Note: the PDK is modified. The flow below ran on IHP SG13G2 with a modified .lib file, in which the cells' delays, pin capacitances and power were randomly rescaled. The results are therefore not those of the original IHP SG13G2. The other PDK files (.lef, .gds, wire RC) are unchanged.

$ cat src/rtl/serializer_sched_pkg.sv
// Shared constants for the serializer scheduler: FSM state codes, watchdog
// offset, word-counter width and the round-robin pointer increment helper.
package serializer_sched_pkg;

  // FSM state codes (2 bits)
  localparam logic [1:0] ST_ARB   = 2'd0;
  localparam logic [1:0] ST_LOAD  = 2'd1;
  localparam logic [1:0] ST_SHIFT = 2'd2;

  // Default slack added to the word width to form the watchdog limit
  localparam int WDOG_OFFSET = 4;

  // Width of the issued-word counter
  localparam int WORDS_W = 16;

  // Index following idx in a ring of n entries
  function automatic int unsigned rr_next(input int unsigned idx, input int unsigned n);
    int unsigned nxt;
    if (idx + 32'd1 >= n) begin
      nxt = 32'd0;
    end else begin
      nxt = idx + 32'd1;
    end
    return nxt;
  endfunction

endpackage

$ cat src/rtl/serializer_scheduler_rr_arbiter.sv
// Combinational round-robin picker: first eligible index at or after the
// pointer, wrapping to the lowest eligible index when none is found above it.
module rr_arbiter
  import serializer_sched_pkg::*;
#(
  parameter int NREQ     = 4,
  parameter int LOG2NREQ = 2
) (
  input  logic [NREQ-1:0]     elig_i,
  input  logic [LOG2NREQ-1:0] ptr_i,
  output logic [LOG2NREQ-1:0] winner_o,
  output logic                any_o
);

  logic                hi_found_s;
  logic [LOG2NREQ-1:0] hi_idx_s;
  logic                lo_found_s;
  logic [LOG2NREQ-1:0] lo_idx_s;

  // Scan for the first eligible index at/above the pointer and the lowest overall
  always_comb begin
    hi_found_s = 1'b0;
    hi_idx_s   = '0;
    lo_found_s = 1'b0;
    lo_idx_s   = '0;
    for (int i = 0; i < NREQ; i++) begin
      if (elig_i[i] && !hi_found_s && (LOG2NREQ'(i) >= ptr_i)) begin
        hi_found_s = 1'b1;
        hi_idx_s   = LOG2NREQ'(i);
      end else begin
        hi_found_s = hi_found_s;
      end
      if (elig_i[i] && !lo_found_s) begin
        lo_found_s = 1'b1;
        lo_idx_s   = LOG2NREQ'(i);
      end else begin
        lo_found_s = lo_found_s;
      end
    end
  end

  // Wrap-around falls back to the lowest eligible index
  always_comb begin
    if (hi_found_s) begin
      winner_o = hi_idx_s;
    end else begin
      winner_o = lo_idx_s;
    end
    any_o = lo_found_s;
  end

endmodule

$ cat src/rtl/serializer_scheduler.sv
// Round-robin scheduler sharing one wide-to-serial shifter among NREQ
// requesters: arbitrate, capture the word, pulse a load, tag the stream with
// its owner and wait for the stream to finish (with a stall watchdog).
module serializer_scheduler
  import serializer_sched_pkg::*;
#(
  parameter int NREQ     = 4,
  parameter int LOG2NREQ = 2,
  parameter int FROM     = 256,
  parameter int LOG2FROM = 8,
  parameter int WDOG     = FROM + WDOG_OFFSET
) (
  input  logic                 clk,
  input  logic                 reset_n,
  input  logic [NREQ*FROM-1:0] req_data_i,
  input  logic [NREQ-1:0]      req_valid_i,
  output logic [NREQ-1:0]      req_ready_o,
  input  logic [NREQ-1:0]      req_en_i,
  output logic [FROM-1:0]      ser_data_o,
  output logic                 ser_valid_o,
  input  logic                 ser_ready_i,
  input  logic                 ser_busy_i,
  output logic [LOG2NREQ-1:0]  tag_id_o,
  output logic                 tag_valid_o,
  output logic                 err_o,
  output logic [WORDS_W-1:0]   words_o
);

  // Watchdog wide enough for WDOG and never narrower than the shift length
  localparam int WDW_MIN = $clog2(WDOG + 1);
  localparam int WDW     = (WDW_MIN > LOG2FROM + 1) ? WDW_MIN : LOG2FROM + 1;
  localparam logic [WDW-1:0]  WDOG_LIM = WDW'(WDOG);
  localparam logic [NREQ-1:0] REQ_ONE  = {{(NREQ-1){1'b0}}, 1'b1};

  logic [1:0]          state_q, state_d;
  logic [LOG2NREQ-1:0] ptr_q, ptr_d;
  logic [FROM-1:0]     hold_q, hold_d;
  logic [LOG2NREQ-1:0] tag_q, tag_d;
  logic [WORDS_W-1:0]  words_q, words_d;
  logic                err_q, err_d;
  logic [WDW-1:0]      wdog_q, wdog_d;
  logic                seen_q, seen_d;
  logic                ser_valid_q, ser_valid_d;
  logic                tag_valid_q, tag_valid_d;

  logic [NREQ-1:0]     elig_s;
  logic [LOG2NREQ-1:0] winner_s;
  logic                any_s;
  logic                grant_s;

  assign elig_s = req_valid_i & req_en_i;

  rr_arbiter #(
    .NREQ     (NREQ),
    .LOG2NREQ (LOG2NREQ)
  ) u_rr_arbiter (
    .elig_i   (elig_s),
    .ptr_i    (ptr_q),
    .winner_o (winner_s),
    .any_o    (any_s)
  );

  // A grant needs an idle serializer and an eligible requester; never during reset
  assign grant_s = reset_n & (state_q == ST_ARB) & ser_ready_i & any_s;

  // One-hot accept pulse to the winner in the grant cycle
  always_comb begin
    if (grant_s) begin
      req_ready_o = REQ_ONE << winner_s;
    end else begin
      req_ready_o = '0;
    end
  end

  // Next-state logic: arbitration, load, and stream/watchdog tracking
  always_comb begin
    state_d = state_q;
    ptr_d   = ptr_q;
    hold_d  = hold_q;
    tag_d   = tag_q;
    words_d = words_q;
    err_d   = err_q;
    wdog_d  = wdog_q;
    seen_d  = seen_q;
    case (state_q)
      ST_ARB: begin
        if (grant_s) begin
          hold_d  = req_data_i[int'(winner_s)*FROM +: FROM];
          tag_d   = winner_s;
          ptr_d   = LOG2NREQ'(rr_next(32'(winner_s), NREQ));
          state_d = ST_LOAD;
        end else begin
          state_d = ST_ARB;
        end
      end
      ST_LOAD: begin
        words_d = words_q + WORDS_W'(1'b1);
        wdog_d  = '0;
        seen_d  = 1'b0;
        state_d = ST_SHIFT;
      end
      ST_SHIFT: begin
        wdog_d = wdog_q + WDW'(1'b1);
        if (seen_q && !ser_busy_i) begin
          // stream finished: first idle cycle after busy was observed
          state_d = ST_ARB;
        end else if (wdog_d == WDOG_LIM) begin
          err_d   = 1'b1;
          state_d = ST_ARB;
        end else begin
          seen_d = seen_q | ser_busy_i;
        end
      end
      default: begin
        state_d = ST_ARB;
      end
    endcase
  end

  // Registered decode of the load pulse and tag qualifier from the next state
  always_comb begin
    ser_valid_d = (state_d == ST_LOAD);
    tag_valid_d = (state_d == ST_LOAD) || (state_d == ST_SHIFT);
  end

  // State and datapath registers with synchronous active-low reset
  always_ff @(posedge clk) begin
    if (!reset_n) begin
      state_q     <= ST_ARB;
      ptr_q       <= '0;
      hold_q      <= '0;
      tag_q       <= '0;
      words_q     <= '0;
      err_q       <= 1'b0;
      wdog_q      <= '0;
      seen_q      <= 1'b0;
      ser_valid_q <= 1'b0;
      tag_valid_q <= 1'b0;
    end else begin
      state_q     <= state_d;
      ptr_q       <= ptr_d;
      hold_q      <= hold_d;
      tag_q       <= tag_d;
      words_q     <= words_d;
      err_q       <= err_d;
      wdog_q      <= wdog_d;
      seen_q      <= seen_d;
      ser_valid_q <= ser_valid_d;
      tag_valid_q <= tag_valid_d;
    end
  end

  assign ser_data_o  = hold_q;
  assign ser_valid_o = ser_valid_q;
  assign tag_id_o    = tag_q;
  assign tag_valid_o = tag_valid_q;
  assign err_o       = err_q;
  assign words_o     = words_q;

endmodule

$ cat config.mk
export PLATFORM = ihp-sg13g2
export DESIGN_NAME = serializer_scheduler
export DESIGN_NICKNAME = d
export VERILOG_FILES = /design/src/rtl/serializer_sched_pkg.sv /design/src/rtl/serializer_scheduler_rr_arbiter.sv /design/src/rtl/serializer_scheduler.sv
export SDC_FILE = /design/constraint.sdc
export NUM_CORES = 1
export LEC_CHECK = 0
export BUFFER_PORTS_ARGS = -buffer_cell sg13g2_buf_2
export CAP_MARGIN = 10
export CORE_AREA = 20 20 433 436
export CTS_BUF_LIST = sg13g2_buf_4
export DETAILED_ROUTE_END_ITERATION = 10
export DIE_AREA = 0 0 453 456
export LIB_FILES = /design/modified/sg13g2_stdcell_typ_1p20V_25C.lib
export PLACE_DENSITY_LB_ADDON = 0.25
export SETUP_SLACK_MARGIN = 0.15
export SLEW_MARGIN = 10
export SYNTH_ARGS = -nofsm -noshare
export SYNTH_HDL_FRONTEND = slang
export SYNTH_HIERARCHICAL = 1
export SYNTH_SLANG_ARGS = --single-unit
$ cat constraint.sdc
create_clock -name clk -period 1.9 [get_ports clk]
set_clock_uncertainty 0.1 [all_clocks]
set_input_delay 0.475 -clock clk [delete_from_list [all_inputs] [get_ports clk]]
set_output_delay 0.475 -clock clk [all_outputs]
set_load 0.02 [all_outputs]
$ cat ihp-sg13g2_excerpts/config.mk
# Excerpt of ihp-sg13g2/config.mk
# The design's config.mk overrides what is set with ?=.
export DONT_USE_CELLS += \
sg13g2_lgcp_1 \
sg13g2_sighold \
sg13g2_slgcp_1 \
sg13g2_dfrbp_2
export MIN_ROUTING_LAYER    ?= Metal2
export MAX_ROUTING_LAYER    ?= Metal5
$ cat ihp-sg13g2_excerpts/tech.lef
# Excerpt of ihp-sg13g2/lef/sg13g2_tech.lef
LAYER Metal2
  TYPE ROUTING ;
  DIRECTION VERTICAL ;
  PITCH 0.48 ;
  WIDTH 0.20 ;
END Metal2
LAYER Metal3
  TYPE ROUTING ;
  DIRECTION HORIZONTAL ;
  PITCH 0.42 ;
  WIDTH 0.20 ;
END Metal3
LAYER Metal4
  TYPE ROUTING ;
  DIRECTION VERTICAL ;
  PITCH 0.48 ;
  WIDTH 0.20 ;
END Metal4
LAYER Metal5
  TYPE ROUTING ;
  DIRECTION HORIZONTAL ;
  PITCH 0.42 ;
  WIDTH 0.20 ;
END Metal5
# Excerpt of ihp-sg13g2/lef/sg13g2_stdcell.lef
SITE CoreSite
  CLASS CORE ;
  SIZE 0.48 BY 3.78 ;
END CoreSite
$ cat ihp-sg13g2_excerpts/setRC.tcl
# Excerpt of ihp-sg13g2/setRC.tcl
# kohm/um and pF/um, for estimates until the routed wires are extracted.
set_layer_rc -layer Metal2 -resistance 2.53519E-03 -capacitance 1.69121E-04
set_layer_rc -layer Metal3 -resistance 1.54329E-03 -capacitance 1.82832E-04
set_layer_rc -layer Metal4 -resistance 6.31424E-04 -capacitance 1.66454E-04
set_layer_rc -layer Metal5 -resistance 6.84051E-04 -capacitance 8.57431E-05
set_wire_rc -signal -resistance 2.07259E-03 -capacitance 1.73072E-04
set_wire_rc -clock -resistance 2.48603E-03 -capacitance 1.44812E-04
$ cat ihp-sg13g2_excerpts/modified/cells.lib
/* Modified .lib (not the original IHP SG13G2 values) */
/* Excerpt of the modified library that the flow read. It holds, for a selection of cell families,
   the type with the most instances after synthesis (run 1). It also covers part of the worst setup
   path after synthesis (run 1). Delay tables are given for some arcs of that path, cut to the rows
   and columns near its slews and loads. Where several tables fit an arc's edges, the slowest sets
   its delay; tables that set no delay on this path are left out. The other tables are samples, cut
   to their first index points. Other cells, attributes and tables are omitted. */
/* /design/modified/sg13g2_stdcell_typ_1p20V_25C.lib (modified) */
library (sg13g2_stdcell_typ_1p20V_25C) {
  delay_model : table_lookup;
  capacitive_load_unit (1,pf);
  leakage_power_unit : "1pW";
  time_unit : "1ns";
  voltage_unit : "1V";
  nom_voltage : 1.2;
  power_lut_template (POWER_7x7ds1) {
    variable_1 : input_transition_time;
    variable_2 : total_output_net_capacitance;
  }
  lu_table_template (TIMING_DELAY_7x7ds1) {
    variable_1 : input_net_transition;
    variable_2 : total_output_net_capacitance;
  }
  power_lut_template (passive_POWER_7x1ds1) {
    variable_1 : input_transition_time;
  }
  cell (sg13g2_a21oi_1) {
    area : 9.072;
    cell_leakage_power : 148.82;
    pin (Y) {
      direction : "output";
      function : "!((A1*A2)+B1)";
      max_capacitance : 0.3;
    }
    pin (A1) {
      direction : "input";
      capacitance : 0.00298378;
    }
    pin (A2) {
      direction : "input";
      capacitance : 0.003019;
    }
    pin (B1) {
      direction : "input";
      capacitance : 0.00284951;
    }
  }
  cell (sg13g2_a221oi_1) {
    area : 14.5152;
    pin (Y) {
      direction : "output";
      function : "!((A1*A2)+(B1*B2)+C1)";
      max_capacitance : 0.3;
      timing () {
        related_pin : "B1";
        timing_sense : negative_unate;
        timing_type : combinational;
        when : "(A1 * !A2 * B2 * !C1)";
        cell_rise (TIMING_DELAY_7x7ds1) {
          index_1 ("0.0186, 0.0966, 0.174");
          index_2 ("0.001, 0.0234, 0.039");
          values ( \
            "0.0782572, 0.24291, 0.355705", \
            "0.100126, 0.267279, 0.380564", \
            "0.116101, 0.288572, 0.402141" \
          );
        }
      }
    }
    pin (A1) {
      direction : "input";
      capacitance : 0.00293688;
    }
    pin (A2) {
      direction : "input";
      capacitance : 0.00297245;
    }
    pin (B1) {
      direction : "input";
      capacitance : 0.00289528;
    }
    pin (B2) {
      direction : "input";
      capacitance : 0.00299038;
    }
    pin (C1) {
      direction : "input";
      capacitance : 0.00282734;
    }
  }
  cell (sg13g2_and2_1) {
    area : 9.072;
    cell_leakage_power : 133.482;
    pin (X) {
      direction : "output";
      function : "(A*B)";
      max_capacitance : 0.3;
      timing () {
        related_pin : "B";
        timing_sense : positive_unate;
        timing_type : combinational;
        cell_fall (TIMING_DELAY_7x7ds1) {
          index_1 ("0.0186, 0.0966");
          index_2 ("0.001, 0.0234");
          values ( \
            "0.0405536, 0.0778569", \
            "0.0642615, 0.102311" \
          );
        }
      }
    }
    pin (A) {
      direction : "input";
      capacitance : 0.00239001;
    }
    pin (B) {
      direction : "input";
      capacitance : 0.00238395;
    }
  }
  cell (sg13g2_buf_2) {
    area : 9.072;
    cell_leakage_power : 232.378;
    pin (X) {
      direction : "output";
      function : "A";
      max_capacitance : 0.6;
    }
    pin (A) {
      direction : "input";
      capacitance : 0.00180729;
    }
  }
  cell (sg13g2_buf_4) {
    area : 14.5152;
    pin (X) {
      direction : "output";
      function : "A";
      max_capacitance : 1.2;
      timing () {
        related_pin : "A";
        timing_sense : positive_unate;
        timing_type : combinational;
        cell_rise (TIMING_DELAY_7x7ds1) {
          index_1 ("0.0186, 0.0966");
          index_2 ("0.001, 0.0936, 0.156");
          values ( \
            "0.0680282, 0.140613, 0.182874", \
            "0.10806, 0.18178, 0.223821" \
          );
        }
      }
    }
    pin (A) {
      direction : "input";
      capacitance : 0.00255448;
    }
  }
  cell (sg13g2_dfrbpq_1) {
    area : 48.9888;
    cell_leakage_power : 694.302;
    pin (Q) {
      direction : "output";
      function : "IQ";
      max_capacitance : 0.3;
      timing () {
        related_pin : "CLK";
        timing_sense : non_unate;
        timing_type : rising_edge;
        cell_rise (TIMING_DELAY_7x7ds1) {
          index_1 ("0.0186, 0.0966, 0.174");
          index_2 ("0.001, 0.0234");
          values ( \
            "0.164128, 0.232634", \
            "0.203577, 0.272687", \
            "0.23053, 0.299513" \
          );
        }
      }
    }
    pin (CLK) {
      direction : "input";
      capacitance : 0.00238192;
      internal_power () {
        rise_power (passive_POWER_7x1ds1) {
          index_1 ("0.0186, 0.0966");
          values ( \
            "0.013698, 0.013219" \
          );
        }
      }
    }
    pin (D) {
      direction : "input";
      capacitance : 0.00122087;
    }
    pin (RESET_B) {
      direction : "input";
      capacitance : 0.00437453;
    }
    ff (IQ,IQN) {
      clear : "RESET_B'";
      clocked_on : "CLK";
      next_state : "D";
    }
  }
  cell (sg13g2_inv_1) {
    area : 5.4432;
    cell_leakage_power : 104.585;
    pin (Y) {
      direction : "output";
      function : "!(A)";
      max_capacitance : 0.3;
      timing () {
        related_pin : "A";
        timing_sense : negative_unate;
        timing_type : combinational;
        cell_rise (TIMING_DELAY_7x7ds1) {
          index_1 ("0.0186, 0.0966");
          index_2 ("0.001, 0.0234");
          values ( \
            "0.0160405, 0.0662196", \
            "0.0310701, 0.0993556" \
          );
        }
      }
    }
    pin (A) {
      direction : "input";
      capacitance : 0.00272408;
    }
  }
  cell (sg13g2_mux4_1) {
    area : 38.1024;
    cell_leakage_power : 525.422;
    pin (X) {
      direction : "output";
      function : "(A0*(!S0*!S1))+(A1*(S0*!S1))+(A2*(!S0*S1))+(A3*(S0*S1))";
      max_capacitance : 0.3;
      timing () {
        related_pin : "A0";
        timing_sense : positive_unate;
        timing_type : combinational;
        cell_rise (TIMING_DELAY_7x7ds1) {
          index_1 ("0.0186, 0.0966");
          index_2 ("0.001, 0.0234");
          values ( \
            "0.109994, 0.17374", \
            "0.136357, 0.20021" \
          );
        }
      }
      internal_power () {
        related_pin : "S1";
        rise_power (POWER_7x7ds1) {
          index_1 ("0.0186, 0.0966");
          index_2 ("0.001, 0.0234");
          values ( \
            "0.00818012, 0.00850924", \
            "0.00850286, 0.0089015" \
          );
        }
      }
    }
    pin (A0) {
      direction : "input";
      capacitance : 0.00258763;
    }
    pin (A1) {
      direction : "input";
      capacitance : 0.00256656;
    }
    pin (A2) {
      direction : "input";
      capacitance : 0.00258638;
    }
    pin (A3) {
      direction : "input";
      capacitance : 0.00264381;
    }
    pin (S0) {
      direction : "input";
      capacitance : 0.00767137;
    }
    pin (S1) {
      direction : "input";
      capacitance : 0.00466679;
    }
  }
  cell (sg13g2_nand2_1) {
    area : 7.2576;
    cell_leakage_power : 124.306;
    pin (Y) {
      direction : "output";
      function : "!(A*B)";
      max_capacitance : 0.3;
      internal_power () {
        related_pin : "B";
        rise_power (POWER_7x7ds1) {
          index_1 ("0.0186, 0.0966");
          index_2 ("0.001, 0.0234, 0.039");
          values ( \
            "0.00328004, 0.00352812, 0.00348662", \
            "0.00302352, 0.00329922, 0.00330796" \
          );
        }
      }
    }
    pin (A) {
      direction : "input";
      capacitance : 0.00288593;
    }
    pin (B) {
      direction : "input";
      capacitance : 0.00297812;
    }
  }
  cell (sg13g2_nand2_2) {
    area : 10.8864;
    pin (Y) {
      direction : "output";
      function : "!(A*B)";
      max_capacitance : 0.6;
      timing () {
        related_pin : "A";
        timing_sense : negative_unate;
        timing_type : combinational;
        cell_fall (TIMING_DELAY_7x7ds1) {
          index_1 ("0.0966, 0.174");
          index_2 ("0.001, 0.0468");
          values ( \
            "0.0603436, 0.210657", \
            "0.0749697, 0.255245" \
          );
        }
      }
    }
    pin (A) {
      direction : "input";
      capacitance : 0.00559162;
    }
    pin (B) {
      direction : "input";
      capacitance : 0.00571313;
    }
  }
  cell (sg13g2_nor2_1) {
    area : 7.2576;
    cell_leakage_power : 72.1434;
    pin (Y) {
      direction : "output";
      function : "!(A+B)";
      max_capacitance : 0.3;
      timing () {
        related_pin : "B";
        timing_sense : negative_unate;
        timing_type : combinational;
        cell_rise (TIMING_DELAY_7x7ds1) {
          index_1 ("0.0186, 0.0966, 0.174");
          index_2 ("0.001, 0.0234, 0.039");
          values ( \
            "0.0304816, 0.14438, 0.22186", \
            "0.0501537, 0.174742, 0.252308", \
            "0.0607798, 0.203346, 0.282019" \
          );
        }
      }
    }
    pin (A) {
      direction : "input";
      capacitance : 0.0022197;
    }
    pin (B) {
      direction : "input";
      capacitance : 0.00213091;
    }
  }
  cell (sg13g2_o21ai_1) {
    area : 9.072;
    cell_leakage_power : 145.636;
    pin (Y) {
      direction : "output";
      function : "!((A1+A2)*B1)";
      max_capacitance : 0.3;
      timing () {
        related_pin : "A1";
        timing_sense : negative_unate;
        timing_type : combinational;
        cell_rise (TIMING_DELAY_7x7ds1) {
          index_1 ("0.0186, 0.0966");
          index_2 ("0.001, 0.0234, 0.039");
          values ( \
            "0.0608258, 0.203501, 0.301195", \
            "0.086767, 0.232989, 0.330942" \
          );
        }
      }
    }
    pin (A1) {
      direction : "input";
      capacitance : 0.0023938;
    }
    pin (A2) {
      direction : "input";
      capacitance : 0.00237183;
    }
    pin (B1) {
      direction : "input";
      capacitance : 0.00227884;
    }
  }
  cell (sg13g2_or4_1) {
    area : 14.5152;
    cell_leakage_power : 117.904;
    pin (X) {
      direction : "output";
      function : "(A+B+C+D)";
      max_capacitance : 0.3;
      timing () {
        related_pin : "A";
        timing_sense : positive_unate;
        timing_type : combinational;
        cell_rise (TIMING_DELAY_7x7ds1) {
          index_1 ("0.0186, 0.0966, 0.174");
          index_2 ("0.001, 0.0234, 0.039");
          values ( \
            "0.0641725, 0.130331, 0.172307", \
            "0.105098, 0.171112, 0.213102", \
            "0.133379, 0.200566, 0.242403" \
          );
        }
      }
    }
    pin (A) {
      direction : "input";
      capacitance : 0.00175974;
    }
    pin (B) {
      direction : "input";
      capacitance : 0.00169806;
    }
    pin (C) {
      direction : "input";
      capacitance : 0.00167579;
    }
    pin (D) {
      direction : "input";
      capacitance : 0.00161996;
    }
  }
  cell (sg13g2_tiehi) {
    area : 7.2576;
    cell_leakage_power : 48.7755;
    pin (L_HI) {
      direction : "output";
      function : "1";
    }
  }
  cell (sg13g2_xor2_1) {
    area : 14.5152;
    cell_leakage_power : 181.121;
    pin (X) {
      direction : "output";
      function : "(A^B)";
      max_capacitance : 0.3;
      timing () {
        related_pin : "A";
        timing_sense : non_unate;
        timing_type : combinational;
        cell_rise (TIMING_DELAY_7x7ds1) {
          index_1 ("0.0186, 0.0966");
          index_2 ("0.001, 0.0234, 0.039");
          values ( \
            "0.0616625, 0.2002, 0.295085", \
            "0.0917066, 0.234955, 0.330148" \
          );
        }
      }
    }
    pin (A) {
      direction : "input";
      capacitance : 0.00436641;
    }
    pin (B) {
      direction : "input";
      capacitance : 0.00390306;
    }
  }
}
# results with the modified .lib
# Word level (Yosys, flattened, before mapping)

Cells that the tools add are included.

Bits in registers: 291
Word-level logic and storage cells: 80

Order comparisons: 4
$add $sub $neg: 3
Shift-type cells: 2
Bitwise logic cells: 6
Reduce and logical (&&, ||, !) cells: 23
Eq/ne operators: 7
Muxes and demuxes: 25

Operators by type and width:

| operator                                                          | count |
|---|---|
| variable part select 1024 x 11 -> 256 bit                         | 1 |
| case mux 9 bit (2 select lines)                                   | 1 |
| adder 16 x 1 -> 16 bit (second input constant)                    | 1 |
| 2-to-1 mux 2 bit                                                  | 8 |
| 2-to-1 mux 1 bit                                                  | 13 |
| logical AND 1 bit                                                 | 10 |
| adder 9 x 1 -> 9 bit (second input constant)                      | 1 |
| equality test 9 bit (second input constant)                       | 1 |
| zero test 1 bit                                                   | 7 |
| case mux 2 bit (3 select lines)                                   | 1 |
| AND reduction 3 bit                                               | 2 |
| AND 4 bit                                                         | 1 |
| equality test 2 x 1 -> 1 bit (second input constant)              | 2 |
| equality test 2 bit (second input constant)                       | 2 |
| greater-or-equal comparator 1 x 2 -> 1 bit (first input constant) | 2 |
| 2-to-1 mux 4 bit                                                  | 1 |
| inequality test 2 bit (second input constant)                     | 2 |
| << shifter 1 x 2 -> 4 bit (first input constant)                  | 1 |
| adder 2 x 1 -> 3 bit (second input constant)                      | 1 |
| AND 1 bit                                                         | 3 |
| greater-or-equal comparator 3 bit (second input constant)         | 1 |
| greater-or-equal comparator 2 bit (first input constant)          | 1 |
| zero test 2 bit                                                   | 1 |
| case mux 1 bit (2 select lines)                                   | 1 |
| other kinds (5)                                                   | 5 |

# Logic depth before layout (Yosys ltp)

Gate-level depths: netlist (run 1).

Depth after elaboration: 18
Mapped depth: 11
Mapped depth without buffers: 7

# Cells and area by module

Netlist (run 1), hierarchy kept.

By module, submodules not included:

| module               | area each (µm²) | cells an instance | instances | sequential area each (µm²) |
|---|---|---|---|---|
| serializer_scheduler | 34689.4         | 1684              | 1         | 14206.8 |
| rr_arbiter           | 136.1           | 14                | 1         | 0.0 |

# Worst setup path before layout (run 1)

No wires, ideal clock.

Path type: input-to-output
From: in req_en_i[2]
To: out req_ready_o[1]
Required time: 1.325 ns
Path buffers: 3
Data arrival time: 1.330 ns
Stages: 9
Slack: -0.005 ns
Cell sequence: and2_1 nor2b_1 a21o_1 a221oi_1 buf_4 buf_4 buf_2 nand2_2 nor2_1

Word-level cells in the longest chain between the ends: 10
Elaborated cells between the ends (all ways): 20
Those cells by class: shift (1); mux (10); bitwise (2); reduce/logical (7)

Ends and longest elaborated chain:

| element                                              | RTL line                              | text |
|---|---|---|
| start: declaration                                   | serializer_scheduler.sv:18            | `input logic [NREQ-1:0] req_en_i,` |
| AND 4 bit *                                          | serializer_scheduler.sv:51            | `assign elig_s = req_valid_i & req_en_i;` |
| logical AND 1 bit (2 in a row)                       | serializer_scheduler_rr_arbiter.sv:27 | `if (elig_i[i] && !hi_found_s && (LOG2NREQ'(i) >= ptr_i)) begin` |
| 2-to-1 mux 1 bit                                     | serializer_scheduler_rr_arbiter.sv:27 |  |
| zero test 1 bit                                      | serializer_scheduler_rr_arbiter.sv:27 |  |
| logical AND 1 bit                                    | serializer_scheduler_rr_arbiter.sv:27 |  |
| 2-to-1 mux 2 bit or 2-to-1 mux 1 bit (tied branches) | serializer_scheduler_rr_arbiter.sv:27 |  |
| 2-to-1 mux 2 bit *                                   | serializer_scheduler_rr_arbiter.sv:44 | `if (hi_found_s) begin` |
| net winner_s[0]                                      | serializer_scheduler.sv:47            | `logic [LOG2NREQ-1:0] winner_s;` |
| << shifter 1 x 2 -> 4 bit *                          | serializer_scheduler.sv:69            | `req_ready_o = REQ_ONE << winner_s;` |
| 2-to-1 mux 4 bit *                                   | serializer_scheduler.sv:68            | `if (grant_s) begin` |
| end: declaration                                     | serializer_scheduler.sv:17            | `output logic [NREQ-1:0] req_ready_o,` |

Mark *: on every way through the listed nets, which the timed path passes. The rest lies on a longest branch.

# Final worst setup path (run 1)

From: in req_en_i[0]
To: out req_ready_o[3]

Elaborated cells between the ends (all ways): 34
Those cells by class: shift (1); mux (16); bitwise (2); reduce/logical (15)

RTL lines:

| element            | RTL line                              | text |
|---|---|---|
| AND 4 bit *        | serializer_scheduler.sv:51            |  |
| net elig_s[0]      | serializer_scheduler.sv:46            | `logic [NREQ-1:0] elig_s;` |
| 2-to-1 mux 1 bit * | serializer_scheduler_rr_arbiter.sv:33 | `if (elig_i[i] && !lo_found_s) begin` |
| zero test 1 bit    | serializer_scheduler_rr_arbiter.sv:33 |  |
| logical AND 1 bit  | serializer_scheduler_rr_arbiter.sv:33 |  |
| 2-to-1 mux 1 bit * | serializer_scheduler_rr_arbiter.sv:33 |  |
| zero test 1 bit    | serializer_scheduler_rr_arbiter.sv:33 |  |
| logical AND 1 bit  | serializer_scheduler_rr_arbiter.sv:33 |  |
| 2-to-1 mux 1 bit * | serializer_scheduler_rr_arbiter.sv:33 |  |
| zero test 1 bit    | serializer_scheduler_rr_arbiter.sv:33 |  |
| logical AND 1 bit  | serializer_scheduler_rr_arbiter.sv:33 |  |
| 2-to-1 mux 1 bit * | serializer_scheduler_rr_arbiter.sv:33 |  |
| net any_s          | serializer_scheduler.sv:48            | `logic any_s;` |
| AND 1 bit *        | serializer_scheduler.sv:64            | `assign grant_s = reset_n & (state_q == ST_ARB) & ser_ready_i & any_s;` |
| 2-to-1 mux 4 bit * | serializer_scheduler.sv:68            |  |

Marked as above.

# The excerpt's cells in the synthesized netlist (run 1)

Cells by type:

| library cell     | count | total area (µm²) |
|---|---|---|
| nand2_1          | 468   | 3396.6 |
| dfrbpq_1         | 290   | 14206.8 |
| mux4_1           | 256   | 9754.2 |
| buf_2            | 67    | 607.8 |
| nand2_2          | 61    | 664.1 |
| buf_4            | 33    | 479.0 |
| nor2_1           | 27    | 196.0 |
| a21oi_1          | 19    | 172.4 |
| and2_1           | 17    | 154.2 |
| o21ai_1          | 12    | 108.9 |
| inv_1            | 12    | 65.3 |
| xor2_1           | 5     | 72.6 |
| a221oi_1         | 3     | 43.5 |
| or4_1            | 2     | 29.0 |
| tiehi            | 1     | 7.3 |
| other types (21) | 425   | 4868.0 |
| total            | 1698  | 34825.5 |

# Slew, load and delay along the worst setup path after synthesis (run 1)

No wires, ideal clock.

Path type: input-to-output
Arrival at the input port: 0.4750 ns

Arc by arc:

| library cell | timing arc | transitions  | input slew (ns) | load (pF) | cell delay (ns) |
|---|---|---|---|---|---|
| and2_1       | B to X     | fall to fall | 0.0000          | 0.0084    | 0.0472 |
| nor2b_1      | B_N to Y   | fall to fall | 0.0241          | 0.0025    | 0.0559 |
| a21o_1       | B1 to X    | fall to fall | 0.0197          | 0.0029    | 0.0788 |
| a221oi_1     | B1 to Y    | fall to rise | 0.0223          | 0.0027    | 0.0915 |
| buf_4        | A to X     | rise to rise | 0.0858          | 0.0129    | 0.1120 |
| buf_4        | A to X     | rise to rise | 0.0318          | 0.0443    | 0.1088 |
| buf_2        | A to X     | rise to rise | 0.0582          | 0.0454    | 0.1378 |
| nand2_2      | A to Y     | rise to fall | 0.0975          | 0.0072    | 0.0808 |
| nor2_1       | B to Y     | fall to rise | 0.0591          | 0.0200    | 0.1420 |

Data arrival time: 1.3298 ns
Required time: 1.3250 ns
Slack: -0.0048 ns

# results with the modified .lib
==> reports/metrics.csv, run 1 <==
metric;value;unit
largest net degree at the start of global routing;17;
Max Root-Sink Buffers;3;
n_taps;0;
Die Height;456;um
static leakage;6780;nW
initial antenna violation count;12;
drt wl/cell;47.6;um
total power divided by cell area;390;nW/um^2
Min-Delay Path Class;input pin to register;
DR iter-0 viols;801;
Yosys cell types;36;
DR vias;19800;
final setup fails;4;
most frequent cells in the layout;buf_2, nand2_1, tiehi;
DRC;0;
Core ar.;170000;um^2
synth warn;4;
register area share after synthesis;0.408;
Synth Cell Area;34800;um^2
Relative slew margins;0.872;
crit path kind;input pin to output pin;
post-synthesis cell count;1698;
Fin Setup TNS;-541;ps
num rows;109;
H-Tree Depth;4;
Least-Margin Pin Slew;322;ps
total CTS buffers;89;
fin crit period;2060;ps
Clk Latency, worst-skew pair;460;ps
fin. max-slew vios;0;
dpl cells;3455;
critical path data required time;1320;ps
Final Hold Fails;0;
number of port buffers;1316;
max frequency;484;MHz
fillcell total;11600;
VDD IR max;0.0140;V
router iterations before antenna repair;5;
status;finished with violations;
commonest non-fill, non-tap cell in the layout;buf_2;
die width;453;um
crit path capture type;output pin;
gr usage total;0.103;
switching share of power;0.198;
via/cell ratio;5.50;
clk root buf;buf_4;
violated checks;fanout limit, setup timing;
die area;207000;um^2
Antenna Nets Post-Route;0;
share of layout cells above drive strength 1;0.465;
power share of the combinational group;0.226;
vias in the first global route;21900;
net switching power;0.00397;W
GRT overflow;0;
# clock sinks;290;
RSZ-0062 raised after global routing;yes;
Tcrit/Tclk final;1.09;
wl on Metal2;83.2;mm
P&R area growth vs syn;47.1;%
Clk pwr share;0.209;
Startpoint Class;input pin;
CTS tree;built;
Sequential Power Share;0.564;
Routability Congestion;0.652;
maximum capacitance violations;0;
max-fanout violation count;1;
Routed WL;172;mm
clock-pin slew on the worst setup and hold paths;30;ps
Internal;0.0160;W
total power;0.0200;W
share of the synthesized area in the top cell type;0.408;
first-pass GRT wire length;221;mm
non-filler cells, final;3602;
Starting Density;0.205;
Area contributors post-synth;dfrbpq_1, mux4_1, nand2_1;
Metal4 wire len;1.99;mm
#FFs+latches synth;290;
Worst Path Arrival;1490;ps
Worst Path Max Fanout;4;
Detailed Place HPWL;154;mm
Setup WS post-layout;-164;ps
area leader, netlist;dfrbpq_1;
Synth Area per Inst;20.5;um^2
I/O pin cnt;1317;
routed length on Metal3;85.8;mm
nets;4590;
-- cells in the mapped netlist --
library cell / instances
nor2_2: 1
buf_1: 47
xnor2_1: 3
dfrbpq_1: 290
nand3_1: 268
nor3_2: 1
nand4_1: 12
nor3_1: 6
mux4_1: 256
inv_1: 12
or3_1: 1
nand2_2: 61
mux2_1: 8
inv_4: 2
tiehi: 1
nand2b_1: 8
buf_4: 33
nor2b_1: 6
nand2b_2: 1
a221oi_1: 3
o21ai_1: 12
or2_1: 2
xor2_1: 5
nor2_1: 27
nand2_1: 468
and3_1: 3
or4_1: 2
buf_2: 67
nor4_1: 2
and2_1: 17
buf_16: 12
and4_1: 4
a22oi_1: 2
buf_8: 33
a21o_1: 3
a21oi_1: 19
-- per-layer routing --
layer	global-route usage	part of all wire	up-vias
Metal1	-	-	10100
Metal2	0.225	0.48	9402
Metal3	0.187	0.50	255
Metal4	0.0000199	0.012	22
Metal5	0.00127	0.0039	-
-- worst max-delay path, cell delays in order --
cell     delay, ps
buf_2           50
and2_2          70
buf_1           60
or4_1          140
nand4_1        230
buf_2          130
inv_4           30
buf_8           60
nand2_2         90
nor2_2          60
buf_8           80
-- through the flow --
step / instance area (um^2) / setup WS (ps) / utilization / hold slack (ps)
floorplan: 37000 / 149 / - / 201
detailed placement: 48900 / -369 / 0.287 / 204
finish: 51200 / -164 / 0.301 / 182
global route: 51200 / -289 / 0.301 / 102
CTS: 51000 / -187 / 0.300 / 123
global placement: 48800 / -375 / 0.287 / 203
-- registers in the layout, indices dropped and copies added, names as in the netlist --
| signal | count |
|---|---|
| ser_data_o | 256 |
| words_o | 16 |
| wdog_q | 9 |
| ptr_q | 2 |
| tag_id_o | 2 |
| err_o | 1 |
| seen_q | 1 |
| ser_valid_o | 1 |
| state_q | 1 |
| tag_valid_o | 1 |
-- path summary, 6_finish.rpt --
check | start | endpoint | slack (ps) | cells past startpoint
min reg2reg | tag_id_o[0] | tag_id_o[0] | 210 | 2
max | req_en_i[0] | req_ready_o[3] | -160 | 11
max reg2reg | ptr_q[0] | ser_data_o[147] | 210 | 13
min | ser_busy_i | seen_q | 180 | 4
-- area by class of cell --
| type | count | area (um^2) | share of cell area |
|---|---|---|---|
| Multi-Input combinational cell | 1201 | 17800 | 0.348 |
| Timing Repair Buffer | 1668 | 15100 | 0.295 |
| Sequential cell | 290 | 14200 | 0.277 |
| Tie cell | 290 | 2100 | 0.0411 |
| Clock buffer | 128 | 1860 | 0.0363 |
| Inverter | 14 | 87.1 | 0.00170 |
| Clock inverter | 8 | 58.1 | 0.00113 |
| Antenna cell | 3 | 16.3 | 0.000319 |
-- logic make-up (layout without fill, tap and decap cells) --
group	Yosys count	in the layout	synth area share
muxes	264	264	0.284
DFF	290	290	0.408
AOI/OAI and AO/OA	39	39	0.0110
buffers and inverters	206	1818	0.0815
xor gates and xnor gates	8	8	0.00333
other	1	293	0.000208
and+or+nand+nor	890	890	0.212
-- power by group through the flow --
stage / Sequential, W / Combinational [W] / Clock, W
3_5_place_dp: 0.0114 / 0.00447 / 0
5_1_grt: 0.0113 / 0.00481 / 0.00455
3_3_place_gp: 0.0114 / 0.00448 / 0
4_1_cts: 0.0113 / 0.00452 / 0.00422
6_report: 0.0113 / 0.00452 / 0.00418
2_1_floorplan: 0.0116 / 0.00233 / 0
-- timing repair --
item,CTS,global route
hold buffers,0,0
gates resized for setup,28,44
pin swaps,6,5
endpoints found under the setup margin,122,201
setup buffers,6,2
Note: power is estimated with default switching activity, not from simulation.
==> run 2: changes to the inputs <==
CORE_AREA = 18 18 431 434   (was 20 20 433 436)
DIE_AREA = 0 0 449 452   (was 0 0 453 456)
clock period = 2.65 ns   (was 1.9 ns; I/O delays follow)
# results with the modified .lib
==> run 2 against run 1 <==
  * The run ends with fanout limit unresolved
  * Sequential cell count unchanged
  * First-iteration DRC count grew 11%
  * Worst setup slack gained 390 ps
  * Sequential power decreased by 28%
  * Critical endpoint is now req_ready_o[2]
  * Clock power decreased by 28%
  * Hold slack improved by 37 ps
  * Count of clock-buffer cells in the layout shrank 4
  * Largest cell class unchanged
  * Sequential share of layout area up 0.61 points
  * Wire length fell by 4.5%
  * Die area decreased by 1.8%
==> reports/metrics.csv, run 2 (synthesis results as in run 1) <==
metric;value;unit;change
fin. max-slew vios;0;;unchanged
switching share of power;0.199;;+0.000327
I/O pin cnt;1317;;unchanged
DRC;0;;unchanged
Core ar.;170000;um^2;-0.12%
most frequent cells in the layout;buf_2, nand2_1, tiehi;;
vias in the first global route;21300;;-2.5%
Max Root-Sink Buffers;3;;unchanged
drt wl/cell;46.5;um;-2.3%
number of port buffers;1316;;unchanged
Routability Congestion;0.664;;+1.8%
total power divided by cell area;284;nW/um^2;-27%
Detailed Place HPWL;146;mm;-4.9%
final core utilization;0.295;;-0.00609
VDD IR max;0.0146;V;+4.0%
crit-path cells;buf_2 -> and2_1 -> buf_1 -> nor2b_1 -> a21o_1 -> a221oi_1 -> buf_2 -> buf_8 -> nand2b_2 -> nor2_1 -> buf_2;;
CTS tree;built;;
Least-Margin Pin Slew;399;ps;+77.1 ps
clk root buf;buf_4;;
Min-Delay Path Class;register to register;;
status;finished with violations;;
max frequency;413;MHz;
crit path capture type;output pin;;
Critical Path Max Stage Delay;190;ps;-40 ps
Die Height;452;um;-0.88%
commonest non-fill, non-tap cell in the layout;buf_2;;
Relative slew margins;0.841;;-0.0307
clock-pin slew on the worst setup and hold paths;40;ps;about the same
Largest register FFs;256;;unchanged
# clock sinks;290;;unchanged
Antenna Nets Post-Route;0;;unchanged
initial antenna violation count;8;;-4
Routed WL;164;mm;-4.5%
Tcrit/Tclk final;0.914;;
RSZ-0062 raised after global routing;yes;;
first-pass GRT wire length;212;mm;-3.9%
Clk Latency, worst-skew pair;460;ps;about the same
critical path data required time;1890;ps;+570 ps
most frequent cell on the critical path;buf_2;;
dpl cells;3374;;-2.3%
router iterations before antenna repair;5;;unchanged
total CTS buffers;93;;+4.5%
static leakage;6800;nW;+0.24%
Final Hold Fails;0;;unchanged
non-filler cells, final;3523;;-2.2%
largest net degree at the start of global routing;17;;unchanged
GRT overflow;0;;unchanged
final setup fails;0;;-4
Startpoint Class;input pin;;
net switching power;0.00283;W;-29%
share of layout cells above drive strength 1;0.442;;-0.0229
nets;4510;;-1.7%
power share of the combinational group;0.221;;-0.005
crit path kind;input pin to output pin;;
fin crit period;2420;ps;
max-fanout violation count;1;;unchanged
Worst Path Arrival;1660;ps;+170 ps
num rows;109;;unchanged
gr usage total;0.100;;-0.00228
Starting Density;0.205;;+0.000238
n_taps;0;;unchanged
P&R area growth vs syn;43.9;%;
Clk pwr share;0.211;;+0.002
die area;203000;um^2;-1.8%
Internal;0.0114;W;-29%
via/cell ratio;5.51;;+0.17%
maximum capacitance violations;0;;unchanged
die width;449;um;-0.88%
H-Tree Depth;4;;unchanged
slowest stage cell, crit path;nand2b_2;;
DR vias;19400;;-2.0%
DR iter-0 viols;886;;+11%
Worst Path Max Fanout;4;;unchanged
Sequential Power Share;0.569;;+0.005
violated checks;fanout limit;;
Post-CTS Hold Fix Bufs;0;;unchanged
-- run 2: changes by cell type in the layout (fill, tap and decap cells not counted), sizes merged --
cell	delta
antennanp	-1
buf	-88
inv	+10
-- run 2: layout make-up --
type	instances	area, um^2
Antenna cell	2	10.9
Clock buffer	124	1800
Clock inverter	18	131
Fill cell	11600	120000
Inverter	14	87.1
Multi-Input combinational cell	1201	17800
Sequential cell	290	14200
Tie cell	290	2100
Timing Repair Buffer	1584	14000
-- run 2: worst max-delay path, delay by kind of cell --
family	cells	cell delay, ps
AOI/OAI and AO/OA	2	130
buffers and inverters	5	460
and+or+nand+nor	4	400
-- run 2: power groups by stage --
stage | Combinational (W) | Clock (W) | Sequential [W]
2_1_floorplan | 0.00166 | 0 | 0.00833
3_3_place_gp | 0.00315 | 0 | 0.00816
3_5_place_dp | 0.00314 | 0 | 0.00816
4_1_cts | 0.00316 | 0.00303 | 0.00809
5_1_grt | 0.00335 | 0.00328 | 0.00811
6_report | 0.00314 | 0.00299 | 0.00808
-- run 2: worst paths after layout --
kind / startpoint / to / slack (ps) / depth (start not counted)
min: tag_id_o[0] / tag_id_o[0] / 220 / 2
max reg2reg: ptr_q[0] / ser_data_o[152] / 640 / 12
max: req_en_i[2] / req_ready_o[2] / 230 / 11
min reg2reg: tag_id_o[0] / tag_id_o[0] / 220 / 2
-- run 2: per-layer routing --
metal   wire length, um  track usage  vias up
Metal1                -            -     9963
Metal2            82100        0.226     9204
Metal3            80200        0.179      215
Metal4             1550     0.000516       14
Metal5              108            0        -
-- run 2: through the flow --
stage / power [W] / hold WS, ps / setup WS [ps] / area (um^2) / TNS [ps]
global route: 0.0147 / 230 / 140 / 50100 / 0
global placement: 0.0113 / 207 / -107 / 48100 / -1310
detailed placement: 0.0113 / 209 / -148 / 48100 / -1910
finish: 0.0142 / 219 / 229 / 50100 / 0
CTS: 0.0143 / 220 / 156 / 50000 / 0
floorplan: 0.00999 / 201 / 370 / 36900 / 0
-- run 2: repair_timing --
| action | in CTS | in global routing |
|---|---|---|
| resized for setup | 0 | 10 |
| hold endpoints to repair | 0 | 0 |
| endpoints found under the setup margin | 4 | 4 |
| pin swaps | 1 | 1 |
| setup buffers | 2 | 3 |
